### src/rtl/simon_pkg.sv
// Shared definitions for the Simon pattern-memory game engine: phase
// encodings, width helpers and the default symbol-index names.
package simon_pkg;

  // Nine phases need four bits; the phase port carries this encoding.
  localparam int unsigned PHASE_W = 4;

  localparam logic [PHASE_W-1:0] ST_IDLE     = 4'd0;
  localparam logic [PHASE_W-1:0] ST_LOAD     = 4'd1;
  localparam logic [PHASE_W-1:0] ST_SHOW_ON  = 4'd2;
  localparam logic [PHASE_W-1:0] ST_SHOW_OFF = 4'd3;
  localparam logic [PHASE_W-1:0] ST_INPUT    = 4'd4;
  localparam logic [PHASE_W-1:0] ST_RELEASE  = 4'd5;
  localparam logic [PHASE_W-1:0] ST_PASS     = 4'd6;
  localparam logic [PHASE_W-1:0] ST_LOSE     = 4'd7;
  localparam logic [PHASE_W-1:0] ST_WIN      = 4'd8;

  // Symbol indices of the classic five-button board.
  localparam int unsigned UP    = 0;
  localparam int unsigned DOWN  = 1;
  localparam int unsigned LEFT  = 2;
  localparam int unsigned RIGHT = 3;
  localparam int unsigned MID   = 4;

  function automatic int unsigned sym_width(input int unsigned n);
    return (n < 2) ? 1 : $clog2(n);
  endfunction

  function automatic int unsigned len_width(input int unsigned m);
    return (m < 1) ? 1 : $clog2(m + 1);
  endfunction

  function automatic int unsigned max_of(input int unsigned a, input int unsigned b);
    return (a > b) ? a : b;
  endfunction

endpackage

### src/rtl/simon_tick_timer.sv
// Loadable down-counter advanced by the tick enable. done flags the tick
// that consumes the last remaining count, so a phase loaded with N lasts
// exactly N ticks (a load of 0 behaves like 1).
module simon_tick_timer #(
  parameter int unsigned W = 4
) (
  input  logic         clk,
  input  logic         rst_n,
  input  logic         tick,
  input  logic         load,
  input  logic [W-1:0] load_val,
  output logic         done
);

  logic [W-1:0] cnt_q;

  // Load wins over a coincident tick; count saturates at zero.
  always_ff @(posedge clk or negedge rst_n) begin
    if (!rst_n) begin
      cnt_q <= '0;
    end else if (load) begin
      cnt_q <= load_val;
    end else if (tick && (cnt_q != '0)) begin
      cnt_q <= cnt_q - W'(1);
    end
  end

  assign done = tick && (cnt_q <= W'(1));

endmodule

### src/rtl/simon_seq_engine.sv
// Simon gameplay core: loads a random pattern, replays a growing prefix,
// checks button presses and reports pass/lose/win with a score.
// Optional feature macro: SIMON_HISCORE_EN adds the hiscore register/port.
module simon_seq_engine
  import simon_pkg::*;
#(
  parameter int unsigned NUM_SYMS      = 5,
  parameter int unsigned MAX_LEN       = 50,
  parameter int unsigned START_LEN     = 5,
  parameter int unsigned SHOW_TICKS    = 2,
  parameter int unsigned GAP_TICKS     = 1,
  parameter int unsigned TIMEOUT_TICKS = 3,
  parameter int unsigned PASS_TICKS    = 2,
  localparam int unsigned SYM_W = sym_width(NUM_SYMS),
  localparam int unsigned LEN_W = len_width(MAX_LEN)
) (
  input  logic               clk,
  input  logic               rst_n,
  input  logic               tick,
  input  logic               start,
  input  logic [SYM_W-1:0]   rnd,
  input  logic [NUM_SYMS-1:0] btn,
  output logic [PHASE_W-1:0] phase,
  output logic               sym_valid,
  output logic [SYM_W-1:0]   sym,
  output logic [LEN_W-1:0]   round_len,
  output logic [LEN_W-1:0]   score
`ifdef SIMON_HISCORE_EN
  ,
  output logic [LEN_W-1:0]   hiscore
`endif
);

  localparam int unsigned IDX_W = (MAX_LEN > 1) ? $clog2(MAX_LEN) : 1;
  localparam int unsigned TMR_W =
      len_width(max_of(max_of(SHOW_TICKS, GAP_TICKS), max_of(TIMEOUT_TICKS, PASS_TICKS)));
  localparam logic [LEN_W-1:0] LEN_ONE = LEN_W'(1);

  logic [PHASE_W-1:0] state_q, state_d;
  logic [LEN_W-1:0]   idx_q, idx_d;
  logic [LEN_W-1:0]   round_len_q, round_len_d;
  logic [LEN_W-1:0]   score_q, score_d;
  logic               sym_valid_q, sym_valid_d;
  logic [SYM_W-1:0]   sym_q, sym_d;
  logic [NUM_SYMS-1:0] btn_q;
  logic [SYM_W-1:0]   pat_q [MAX_LEN];

  logic               tmr_load, tmr_done;
  logic [TMR_W-1:0]   tmr_val;
  logic               pat_we;
  logic [SYM_W-1:0]   rnd_fold, pressed, cur_sym;
  logic               press, btn_one, last;

  simon_tick_timer #(.W(TMR_W)) u_timer (
    .clk      (clk),
    .rst_n    (rst_n),
    .tick     (tick),
    .load     (tmr_load),
    .load_val (tmr_val),
    .done     (tmr_done)
  );

  // Press decode: rising edge of "any button", one-hot check, binary index.
  always_comb begin
    press    = (btn != '0) && (btn_q == '0);
    btn_one  = (btn != '0) && ((btn & (btn - NUM_SYMS'(1))) == '0);
    pressed  = '0;
    for (int i = 0; i < NUM_SYMS; i++) begin
      if (btn[i]) pressed = SYM_W'(i);
    end
    // rnd < 2*NUM_SYMS always, so one subtraction folds it into range.
    rnd_fold = (rnd >= SYM_W'(NUM_SYMS)) ? rnd - SYM_W'(NUM_SYMS) : rnd;
    cur_sym  = pat_q[idx_q[IDX_W-1:0]];
    last     = (idx_q == round_len_q - LEN_ONE);
  end

  // Next-state, counters, timer loads and registered-output next values.
  always_comb begin
    state_d     = state_q;
    idx_d       = idx_q;
    round_len_d = round_len_q;
    score_d     = score_q;
    tmr_load    = 1'b0;
    tmr_val     = '0;
    pat_we      = 1'b0;
    case (state_q)
      ST_IDLE, ST_LOSE, ST_WIN: begin
        if (start) begin
          state_d     = ST_LOAD;
          idx_d       = '0;
          score_d     = '0;
          round_len_d = LEN_W'(START_LEN);
        end
      end
      ST_LOAD: begin
        pat_we = 1'b1;
        if (idx_q == LEN_W'(MAX_LEN - 1)) begin
          state_d  = ST_SHOW_ON;
          idx_d    = '0;
          tmr_load = 1'b1;
          tmr_val  = TMR_W'(SHOW_TICKS);
        end else begin
          idx_d = idx_q + LEN_ONE;
        end
      end
      ST_SHOW_ON: begin
        if (tmr_done) begin
          state_d  = ST_SHOW_OFF;
          tmr_load = 1'b1;
          tmr_val  = TMR_W'(GAP_TICKS);
        end
      end
      ST_SHOW_OFF: begin
        if (tmr_done) begin
          tmr_load = 1'b1;
          if (last) begin
            state_d = ST_INPUT;
            idx_d   = '0;
            tmr_val = TMR_W'(TIMEOUT_TICKS);
          end else begin
            state_d = ST_SHOW_ON;
            idx_d   = idx_q + LEN_ONE;
            tmr_val = TMR_W'(SHOW_TICKS);
          end
        end
      end
      ST_INPUT: begin
        // A press outranks a timeout expiring on the same tick.
        if (press) begin
          state_d = (btn_one && (pressed == cur_sym)) ? ST_RELEASE : ST_LOSE;
        end else if (tmr_done) begin
          state_d = ST_LOSE;
        end
      end
      ST_RELEASE: begin
        if (btn == '0) begin
          tmr_load = 1'b1;
          if (last) begin
            state_d = ST_PASS;
            score_d = score_q + LEN_ONE;
            tmr_val = TMR_W'(PASS_TICKS);
          end else begin
            state_d = ST_INPUT;
            idx_d   = idx_q + LEN_ONE;
            tmr_val = TMR_W'(TIMEOUT_TICKS);
          end
        end
      end
      ST_PASS: begin
        if (tmr_done) begin
          if (round_len_q == LEN_W'(MAX_LEN)) begin
            state_d = ST_WIN;
          end else begin
            state_d     = ST_SHOW_ON;
            round_len_d = round_len_q + LEN_ONE;
            idx_d       = '0;
            tmr_load    = 1'b1;
            tmr_val     = TMR_W'(SHOW_TICKS);
          end
        end
      end
      default: state_d = ST_IDLE;
    endcase

    sym_valid_d = (state_d == ST_SHOW_ON) || (state_d == ST_RELEASE);
    sym_d       = sym_q;
    if (state_d == ST_SHOW_ON) begin
      sym_d = pat_q[idx_d[IDX_W-1:0]];
    end else if ((state_q == ST_INPUT) && (state_d == ST_RELEASE)) begin
      sym_d = pressed;
    end
  end

  // Control state and registered outputs.
  always_ff @(posedge clk or negedge rst_n) begin
    if (!rst_n) begin
      state_q     <= ST_IDLE;
      idx_q       <= '0;
      round_len_q <= '0;
      score_q     <= '0;
      sym_valid_q <= 1'b0;
      sym_q       <= '0;
      btn_q       <= '0;
    end else begin
      state_q     <= state_d;
      idx_q       <= idx_d;
      round_len_q <= round_len_d;
      score_q     <= score_d;
      sym_valid_q <= sym_valid_d;
      sym_q       <= sym_d;
      btn_q       <= btn;
    end
  end

  // Pattern storage; contents are don't-care until the first load.
  always_ff @(posedge clk) begin
    if (pat_we) pat_q[idx_q[IDX_W-1:0]] <= rnd_fold;
  end

`ifdef SIMON_HISCORE_EN
  logic [LEN_W-1:0] hiscore_q;

  // Best score, captured when a game ends; only rst_n clears it.
  always_ff @(posedge clk or negedge rst_n) begin
    if (!rst_n) begin
      hiscore_q <= '0;
    end else if (((state_d == ST_LOSE) || (state_d == ST_WIN)) && (state_d != state_q) &&
                 (score_q > hiscore_q)) begin
      hiscore_q <= score_q;
    end
  end

  assign hiscore = hiscore_q;
`endif

  assign phase     = state_q;
  assign sym_valid = sym_valid_q;
  assign sym       = sym_q;
  assign round_len = round_len_q;
  assign score     = score_q;

endmodule
### config.mk
export PLATFORM = ihp-sg13g2
export DESIGN_NAME = simon_seq_engine
export DESIGN_NICKNAME = d
export VERILOG_FILES = /design/src/rtl/simon_pkg.sv /design/src/rtl/simon_tick_timer.sv /design/src/rtl/simon_seq_engine.sv
export SDC_FILE = /design/constraint.sdc
export NUM_CORES = 1
export LEC_CHECK = 0
export BUFFER_PORTS_ARGS = -buffer_cell sg13g2_buf_2
export CAP_MARGIN = 30
export CORE_MARGIN = 30
export CORE_UTILIZATION = 24
export CTS_BUF_LIST = sg13g2_buf_8
export DETAILED_ROUTE_END_ITERATION = 12
export PLACE_DENSITY = 0.44
export RECOVER_POWER = 100
export SLEW_MARGIN = 30
export SYNTH_ARGS = -nofsm -noshare
export SYNTH_HDL_FRONTEND = slang
export SYNTH_SLANG_ARGS = --single-unit
### constraint.sdc
create_clock -name clk -period 3.5 [get_ports clk]
set_clock_uncertainty 0.2 [all_clocks]
set_input_delay 0.525 -clock clk [delete_from_list [all_inputs] [get_ports clk]]
set_output_delay 0.525 -clock clk [all_outputs]
set_load 0.05 [all_outputs]
==> run metrics, run 1 <==
run status=finished with violations; failing checks=max-fanout violations; CP max stage delay=0.32 ns; drt drc=0; most used cell, CP=a221oi_1; CTS HTree Levels=5; via/cell ratio=between 6 and 7; design area=~22,000 um^2; Cell variety after synth=36; vias in the first global route=approximately 8,400; placed cell areas=between 20,000 and 25,000 um^2; Root Buffer=buf_8; signal arrival time at the worst endpoint=3.16 ns; number of port buffers=31; CP max FO=8; Final setup viols=0; Worst VDD drop=a little under 0.005 V; Final Hold Fails=0; Metal4 WL=about 1100 um; Critical Path Source Type=flop; P_leak=about 3800 nW; Top delay family on crit path=compound AO/OA/AOI/OAI gates; Starting Density=0.2406; initial antenna violation count=0; Top FF cell, synth=dfrbpq_1; minimum clock period=between 3 and 4 ns; clock power share=0.197; CP cell instances=inv_2, xnor2_1, a221oi_1, or3_1, a21oi_1, a221oi_1, buf_1, buf_1, mux2_1, nand2_1, and4_1, nor4_1, a221oi_1, o21ai_1; final worst path period share=0.9100; Total GRT Usage=0.04913; Die Height=between 300 and 400 um; Netlist Area Pre-Place=roughly 19,000 um^2; Post-CTS Setup Bufs=0; die area=118,300 um^2; number of nets in the layout=around 1,200; CP required=roughly 3.5 ns; relative slew slack=0.7063; area added between synthesis and finish=12.70%; DPL Wire Length=~35,000 um; hold_buf cts=0; post-synth top area cell=dfrbpq_1; count leader, synth=mux2_1; FF+latch count, synth=183; count of clock tree sinks=between 150 and 200; Power Total=0.008412 W; CTS buffer count=slightly below 50; final wirelength=~44,000 um; max cap viols=0; cell internal pwr=between 0.006 and 0.007 W; first-pass GRT wire length=~65,000 um; crit path max-delay cell type=dfrbpq_1; GP Congestion=around 0.48; syn_area_per_cell=a little over 20 um^2; Clock Latency Late Sink=approximately 0.32 ns; Metal3 WL=between 20,000 and 25,000 um; DRC violation total after the first TritonRoute iteration=393; Reg power frac=0.415; Max Slew Vio Count=0; clock buffer depth=3; Critical path buffers and inverters=3; area of the multi-input gates=9411 um^2; via count=between 7,000 and 8,000; critical path capture point type=flop; crit path kind=reg2reg; Syn Inst Count=932; share of the synthesized area in the top cell type=0.4633; largest net degree at the start of global routing=17; grt ovf=0; Switching Share=0.2858; Metal2 wire length=between 20,000 and 25,000 um; post-synthesis sequential area ratio=0.4633; P_sw=approximately 0.0024 W; Area contributors post-synth=dfrbpq_1, mux2_1, mux4_1; Hold WC Path Type=reg2reg; Site Rows=75; Worst Tran Pin Value=between 0.7 and 0.8 ns; Peak Freq=314.0 MHz; TNS Setup=0 ns; WL per Instance=about 37 um; RSZ-0062 raised after global routing=false; Worst-path clk slew=about 0.030 ns; Commonest cells post-synth=mux2_1, dfrbpq_1, nand2_1, buf_1, mux4_1; die width=roughly 340 um; Syn. warnings=1; FF+latch area=roughly 9000 um^2; Pre-Repair DR Iteration Count=4; CTS tree=done; share of layout cells above drive strength 1=0.05396; Ports=32; Ant. Diodes=0; PwrDens=between 300 and 400 nW/um^2; fillcell total=around 5,400; num tapcells=0; pins over their fanout limit=1; CTS resizes=0; Logic pwr share=0.388; Routed Antenna Nets=0; core box area=roughly 80,000 um^2
==> path summary, 6_finish.rpt <==
kind,start,end,slack (ns),depth (start not counted)
setup / recovery,idx_q[2]$_DFF_PN0_,sym[1]$_DFFE_PN0P_,0.32,14
hold / removal,pat_q[0][0]$_DFFE_PP_,pat_q[0][0]$_DFFE_PP_,0.13,1
setup reg to reg,idx_q[2]$_DFF_PN0_,sym[1]$_DFFE_PN0P_,0.32,14
hold reg to reg,pat_q[0][0]$_DFFE_PP_,pat_q[0][0]$_DFFE_PP_,0.13,1
max in group asynchronous,rst_n,btn_q[3]$_DFF_PN0_,2.06,4
min in group asynchronous,rst_n,score[1]$_DFFE_PN0P_,0.30,1
==> power groups by stage <==
stage	clock [W]	combinational (W)	sequential, W
after global placement	0	0.00327	0.00352
after detailed placement	0	0.00326	0.00352
final	0.00166	0.00326	0.00349
after floorplan	0	0.00257	0.00346
after CTS	0.00170	0.00328	0.00350
after global routing	0.00179	0.00348	0.00353
==> placed cells by master, fill, tap and decap left out, types with 6 or more instances in the layout <==
cell      count
dfrbpq_1    183
xnor2_1      14
mux4_1       59
buf_2        10
tiehi       150
a21oi_1      16
nand2_1      83
xor2_1        6
buf_1       123
inv_1        34
buf_8        49
nor2b_1      19
nor3_1       22
a21o_1       13
a221oi_1     21
nor2_1       57
nor4_1       14
nand3_1      20
nand2b_1     15
mux2_1      194
o21ai_1      20
a22oi_1      19
and2_1       17
==> routing by layer <==
metal / share of wire / global-route usage / up-vias
Metal1: - / - / 3937
Metal2: 0.49 / 0.1105 / 3695
Metal3: 0.49 / 0.08698 / 117
Metal4: 0.025 / 0.001078 / 0
Metal5: 0 / 0 / -
==> final cells by class <==
cell class                 count  area share
multi-input combinational    635      0.4315
sequential                   183      0.4110
clock buffer                  49     0.05299
tie                          150     0.04991
timing repair buffer         134     0.04575
inverter                      26    0.006572
clock inverter                 9    0.002246
==> metrics by stage <==
step                hold WS (ns)  instances  setup WS [ns]    util
CTS                      0.09157       1186         0.4871  0.2720
floorplan                 0.1072       1081         0.9625       -
global placement          0.1229       1128         0.4609  0.2571
global route              0.1174       1186         0.1352  0.2712
detailed placement        0.1214       1128         0.4096  0.2571
finish                    0.1279       1186         0.3150  0.2712
==> sequential cells by signal, indices dropped and copies added, names as in the netlist <==
| register | count |
|---|---|
| score | 6 |
| round_len | 6 |
| sym | 3 |
| u_timer.cnt_q | 2 |
| btn_q | 5 |
| phase | 4 |
| pat_q | 150 |
| sym_valid | 1 |
| idx_q | 6 |
==> cell families after synthesis <==
kind of cell	count (synthesis)	synth area share
other	1	0.0003750
AO/OA/AOI/OAI	89	0.05209
flip-flops	183	0.4633
XOR/XNOR	20	0.01500
AND/OR/NAND/NOR	273	0.1218
multiplexers	253	0.2981
buffers and inverters	113	0.04941
==> worst register-to-register path, delay by kind of cell (launching register included) <==
kind / cells / stage delay [ns]
XOR/XNOR: 1 / 0.13
AO/OA/AOI/OAI: 5 / 1.01
multiplexers: 1 / 0.14
buffers and inverters: 3 / 0.64
AND/OR/NAND/NOR: 4 / 0.61
flip-flops: 1 / 0.32
(Power assumes the default switching activity.)
==> run 2: changes to the inputs <==
==> constraint.sdc (replaced) <==
create_clock -name clk -period 3.5 [get_ports clk]
set_clock_uncertainty 0.2 [all_clocks]
set_input_delay 0.175 -clock clk [delete_from_list [all_inputs] [get_ports clk]]
set_output_delay 0.175 -clock clk [all_outputs]
set_load 0.05 [all_outputs]
==> run 2 against run 1 <==
Critical path type unchanged; count of clock-buffer cells in the layout unchanged; worst hold slack got worse by 0.090 ns; register-to-register slack improved by 0.13 ns; worst setup slack improved by 0.13 ns; first-iteration DRC count decreased by 23%; clock power about the same; wire length decreased by 0.54%; combinational power about the same; power about the same; the run still ends with max-fanout violations unresolved; cell count increased by 0.34%.
==> run metrics, run 2 (synthesis gave the netlist of run 1 again) <==
Layout Cells excl Fill=1,190 (+0.34%); critical path capture point type=flop; DPL Wire Length=34,270 um (-1.6%); RR Startpoint=idx_q[2]$_DFF_PN0_; Pre-Repair DR Iteration Count=5 (+1); area added between synthesis and finish=13.15%; via/cell ratio=6.424 (-1.7%); final wirelength=43,730 um (-0.54%); CTS resizes=0 (unchanged); hold slack final=0.03746 ns (-0.09041 ns); initial antenna violation count=0 (unchanged); Routed Antenna Nets=0 (unchanged); R2R setup slack=0.45 ns (+0.13 ns); placed cell areas=20,640 um^2 (-0.17%); number of nets in the layout=1,195 (+0.34%); DRC violation total after the first TritonRoute iteration=301 (-23%); PwrDens=384.4 nW/um^2 (-0.33%); Die Height=344.0 um (unchanged); Post-CTS Setup Bufs=0 (unchanged); Site Rows=75 (unchanged); drt drc=0 (unchanged); Worst-path clk slew=0.03 ns (about the same); num tapcells=0 (unchanged); Starting Density=0.2406 (unchanged); Critical Path Source Type=flop; Root Buffer=buf_8; final worst path period share=0.8718 (-0.03818); GP Congestion=0.4810 (-0.52%); Peak Freq=327.7 MHz (+4.4%); run status=finished with violations; WHS Endpoint=pat_q[42][2]$_DFFE_PP_; Final Hold Fails=0 (unchanged); R2R depth=13 (-1); Ant. Diodes=0 (unchanged); fin worst setup slack=0.4487 ns (+0.1336 ns); grt ovf=0 (unchanged); TNS Setup=0 ns (unchanged); failing checks=max-fanout violations; vias in the first global route=8,402 (+0.18%); crit path kind=reg2reg; first-pass GRT wire length=64,490 um (-0.56%); CTS buffer count=49 (unchanged); design area=21,900 um^2 (+0.40%); RSZ-0062 raised after global routing=false; share of layout cells above drive strength 1=0.05294 (-0.001022); die area=118,300 um^2 (unchanged); CTS HTree Levels=5 (unchanged); CP required=3.49 ns (about the same); Worst Tran Pin Value=0.8246 ns (+0.08825 ns); Hold WC Path Type=in2reg; hold depth=3 (+2); Clock Latency Late Sink=0.32 ns (about the same); via count=7,644 (-1.4%); pins over their fanout limit=1 (unchanged); hold path start=rnd[1]; Final setup viols=0 (unchanged); largest net degree at the start of global routing=17 (unchanged); core box area=80,420 um^2 (unchanged); Max Slew Vio Count=0 (unchanged); number of port buffers=31 (unchanged); count of clock tree sinks=183 (unchanged); Worst VDD drop=0.01553 V (+220%); Inst Count DP=1,124 (-0.35%); commonest cells after routing, fill and taps aside=mux2_1, dfrbpq_1, tiehi; Largest register FFs=150 (unchanged); max cap viols=0 (unchanged); WL per Instance=36.74 um (-0.87%); clock buffer depth=3 (unchanged); Ports=32 (unchanged); P_leak=3764 nW (+0.11%); relative slew slack=0.6711 (-0.03520); die width=344.0 um (unchanged); minimum clock period=3.051 ns (-0.1336 ns); DP Worst Slack=0.4874 ns (+0.07783 ns); Worst R2R End=sym[1]$_DFFE_PN0P_; CP max FO=8 (unchanged); CTS tree=done; signal arrival time at the worst endpoint=3.04 ns (-0.12 ns); commonest non-fill, non-tap cell in the layout=mux2_1; Total GRT Usage=0.04892 (-0.0002078)
[run 2: worst max-delay path by stage]
stage	start	to
2_1_floorplan	round_len[3]$_DFFE_PN0P_	sym[1]$_DFFE_PN0P_
3_3_place_gp	idx_q[2]$_DFF_PN0_	sym[2]$_DFFE_PN0P_
3_5_place_dp	round_len[3]$_DFFE_PN0P_	sym[2]$_DFFE_PN0P_
4_1_cts	idx_q[2]$_DFF_PN0_	sym[2]$_DFFE_PN0P_
5_1_grt	idx_q[2]$_DFF_PN0_	sym[2]$_DFFE_PN0P_
6_report	idx_q[2]$_DFF_PN0_	sym[1]$_DFFE_PN0P_
[run 2: cell type report]
type	count	area (um^2)
clock buffers	49	1156
clock inverters	9	48.99
fillers	5373	58530
inverters	26	143.3
multi-input cells	635	9402
flip-flops and latches	183	8965
tie cells	150	1089
repair buffers	138	1094
[run 2: metal layers]
layer / GRT usage / wire [um] / vias up
Metal5: 0 / 0 / -
Metal4: 0.001257 / 805 / 0
Metal3: 0.08598 / 21300 / 95
Metal2: 0.1107 / 21620 / 3591
Metal1: - / - / 3958
[run 2: repair_timing]
item                       4_1_cts  5_1_grt
hold buffers                     8        0
hold endpoints to repair        10        0
setup endpoints to repair        0        0
[run 2: worst max-delay path, cell delays in order, from the launching register on]
cell	delay [ns]
dfrbpq_1	0.24
inv_1	0.07
buf_1	0.19
buf_1	0.32
buf_1	0.28
mux2_1	0.23
a22oi_1	0.17
and4_1	0.25
xnor2_1	0.10
a22oi_1	0.10
nor3_1	0.27
mux2_1	0.24
a221oi_1	0.16
o21ai_1	0.08
[run 2: report_power, final]
group / internal [W] / switching (W)
clock: 0.00103 / 0.000632
sequential: 0.00328 / 0.000204
combinational: 0.00170 / 0.00157
[run 2: per-stage QoR]
step | utilization | power, W
after floorplan | - | 0.006025
after global placement | 0.2566 | 0.006809
after detailed placement | 0.2566 | 0.006786
after CTS | 0.2732 | 0.008489
after global routing | 0.2723 | 0.008829
final | 0.2723 | 0.008418
==> run 3: changes to the inputs <==
--- a/config.mk
+++ b/config.mk
@@ -11,7 +11,8 @@
 export CORE_UTILIZATION = 24
 export CTS_BUF_LIST = sg13g2_buf_8
 export DETAILED_ROUTE_END_ITERATION = 12
-export PLACE_DENSITY = 0.44
+export MAX_ROUTING_LAYER = Metal4
+export PLACE_DENSITY = 0.34
 export RECOVER_POWER = 100
 export SLEW_MARGIN = 30
 export SYNTH_ARGS = -nofsm -noshare
==> run 3 against run 2 <==
The flow still finishes with violations (max-fanout violations); clock power barely moved; non-clock buffer count rose by 5; wire length is 12% higher; sequential share of layout area is 0.11 points lower; design area is 0.27% higher; flip-flop and latch count stayed put; die area unchanged; global-route usage rose by 2.7 points; critical path type unchanged; critical endpoint unchanged.
==> run metrics, run 3 (synthesis gave the netlist of run 1 again) <==
Worst VDD drop=0.004272 V (-72%); Total GRT Usage=0.07619 (+0.02727); DRC violation total after the first TritonRoute iteration=340 (+13%); Final setup viols=0 (unchanged); count of clock tree sinks=183 (unchanged); Ports=32 (unchanged); RSZ-0062 raised after global routing=false; signal arrival time at the worst endpoint=3.17 ns (+0.13 ns); TNS Setup=0 ns (unchanged); fin worst setup slack=0.3379 ns (-0.1108 ns); R2R setup slack=0.34 ns (-0.11 ns); pins over their fanout limit=1 (unchanged); P_leak=3748 nW (-0.40%); Peak Freq=316.2 MHz (-3.5%); Largest register FFs=150 (unchanged); RR Startpoint=idx_q[0]$_DFF_PN0_; Inst Count DP=1,129 (+0.44%); hold path start=rnd[1]; GP Congestion=0.5907 (+23%); Die Height=344.0 um (unchanged); initial antenna violation count=0 (unchanged); share of layout cells above drive strength 1=0.05523 (+0.002289); Metal3 WL=24,390 um (+14%); num tapcells=0 (unchanged); drt drc=0 (unchanged); die area=118,300 um^2 (unchanged); Worst Tran Pin Value=0.9888 ns (+0.1643 ns); DP Worst Slack=0.1737 ns (-0.3137 ns); Worst-path clk slew=0.03 ns (about the same); run status=finished with violations; Site Rows=75 (unchanged); Hold WC Path Type=in2reg; final wirelength=49,080 um (+12%); die width=344.0 um (unchanged); relative slew slack=0.6056 (-0.06551); Worst R2R End=sym[1]$_DFFE_PN0P_; Critical Path Source Type=flop; minimum clock period=3.162 ns (+0.1108 ns); number of nets in the layout=1,200 (+0.42%); Metal4 WL=781 um (-3.0%); CP max FO=8 (unchanged); Starting Density=0.2406 (unchanged); critical path capture point type=flop; commonest cells after routing, fill and taps aside=mux2_1, dfrbpq_1, tiehi; via/cell ratio=6.473 (+0.77%); Pre-Repair DR Iteration Count=4 (-1); crit path kind=reg2reg; grt ovf=0 (unchanged); Root Buffer=buf_8; commonest non-fill, non-tap cell in the layout=mux2_1; hold depth=3 (unchanged); fillcell total=5,429 (+1.0%); final worst path period share=0.9035 (+0.03165); PwrDens=387.2 nW/um^2 (+0.73%); CTS HTree Levels=5 (unchanged); number of port buffers=31 (unchanged); CTS tree=done; largest net degree at the start of global routing=17 (unchanged); Final Hold Fails=0 (unchanged); via count=7,735 (+1.2%); DPL Wire Length=38,740 um (+13%); first-pass GRT wire length=70,470 um (+9.3%); Post-CTS Setup Bufs=0 (unchanged); Metal2 wire length=23,910 um (+11%); Routed Antenna Nets=0 (unchanged); area added between synthesis and finish=13.45%; area of the multi-input gates=9417 um^2 (+0.15%); CP required=3.51 ns (+0.02 ns); FF+latch area=8965 um^2 (unchanged); hold slack final=0.02134 ns (-0.01612 ns); Max Slew Vio Count=0 (unchanged); Power Total=0.008501 W (+0.99%); CTS buffer count=49 (unchanged); failing checks=max-fanout violations; clock buffer depth=3 (unchanged); R2R depth=12 (-1); Layout Cells excl Fill=1,195 (+0.42%); vias in the first global route=8,468 (+0.79%); max cap viols=0 (unchanged); Top Metal Used=Metal4; Clock Latency Late Sink=0.33 ns (about the same); core box area=80,420 um^2 (unchanged); Ant. Diodes=0 (unchanged); WL per Instance=41.07 um (+12%); WHS Endpoint=pat_q[1][2]$_DFFE_PP_
## run 3: how the worst max path moves through the flow
stage                                        start            endpoint  slack, ns  depth (start not counted)
after floorplan           round_len[3]$_DFFE_PN0P_  sym[1]$_DFFE_PN0P_       0.96                         15
after global placement          idx_q[0]$_DFF_PN0_  sym[1]$_DFFE_PN0P_       0.12                         13
after detailed placement        idx_q[0]$_DFF_PN0_  sym[1]$_DFFE_PN0P_       0.17                         13
after CTS                       idx_q[0]$_DFF_PN0_  sym[1]$_DFFE_PN0P_       0.15                         13
after global routing      round_len[3]$_DFFE_PN0P_  sym[0]$_DFFE_PN0P_       0.09                         13
final                           idx_q[0]$_DFF_PN0_  sym[1]$_DFFE_PN0P_       0.34                         12
## run 3: layout make-up
class / instances / area share
inverter: 26 / 0.006611
clock inverter: 9 / 0.002231
timing repair buffer: 143 / 0.05173
multi-input combinational: 635 / 0.4289
sequential: 183 / 0.4083
clock buffer: 49 / 0.05264
tie: 150 / 0.04958
## run 3: repair_timing
item | in CTS | in global routing
setup endpoints to repair | 0 | 1
endpoints found under the hold margin | 15 | 0
gates resized for setup | 0 | 1
hold buffers | 8 | 0
## run 3: metal layers
metal,GRT usage,up-vias
Metal1,-,3964
Metal2,0.1237,3677
Metal3,0.09822,94
Metal4,0.0009698,0
Metal5,-,-
## run 3: where the power goes
part / total [W] / switching (W) / internal [W]
logic: 0.00331 / 0.00161 / 0.00170
registers: 0.00351 / 0.000230 / 0.00328
clock network: 0.00168 / 0.000647 / 0.00103
## run 3: metrics by stage
step | util | area (um^2)
final | 0.2730 | 21960
after global routing | 0.2730 | 21960
after CTS | 0.2738 | 22020
after detailed placement | 0.2572 | 20690
after global placement | 0.2572 | 20690
after floorplan | - | 20430
## run 3: worst max-delay path: stages, from the launching register on
cell	delay, ns
dfrbpq_1	0.21
buf_1	0.23
buf_1	0.41
mux4_1	0.33
mux2_1	0.14
a22oi_1	0.22
and4_1	0.26
xnor2_1	0.11
a22oi_1	0.11
nor3_1	0.25
mux2_1	0.23
a221oi_1	0.27
o21ai_1	0.08
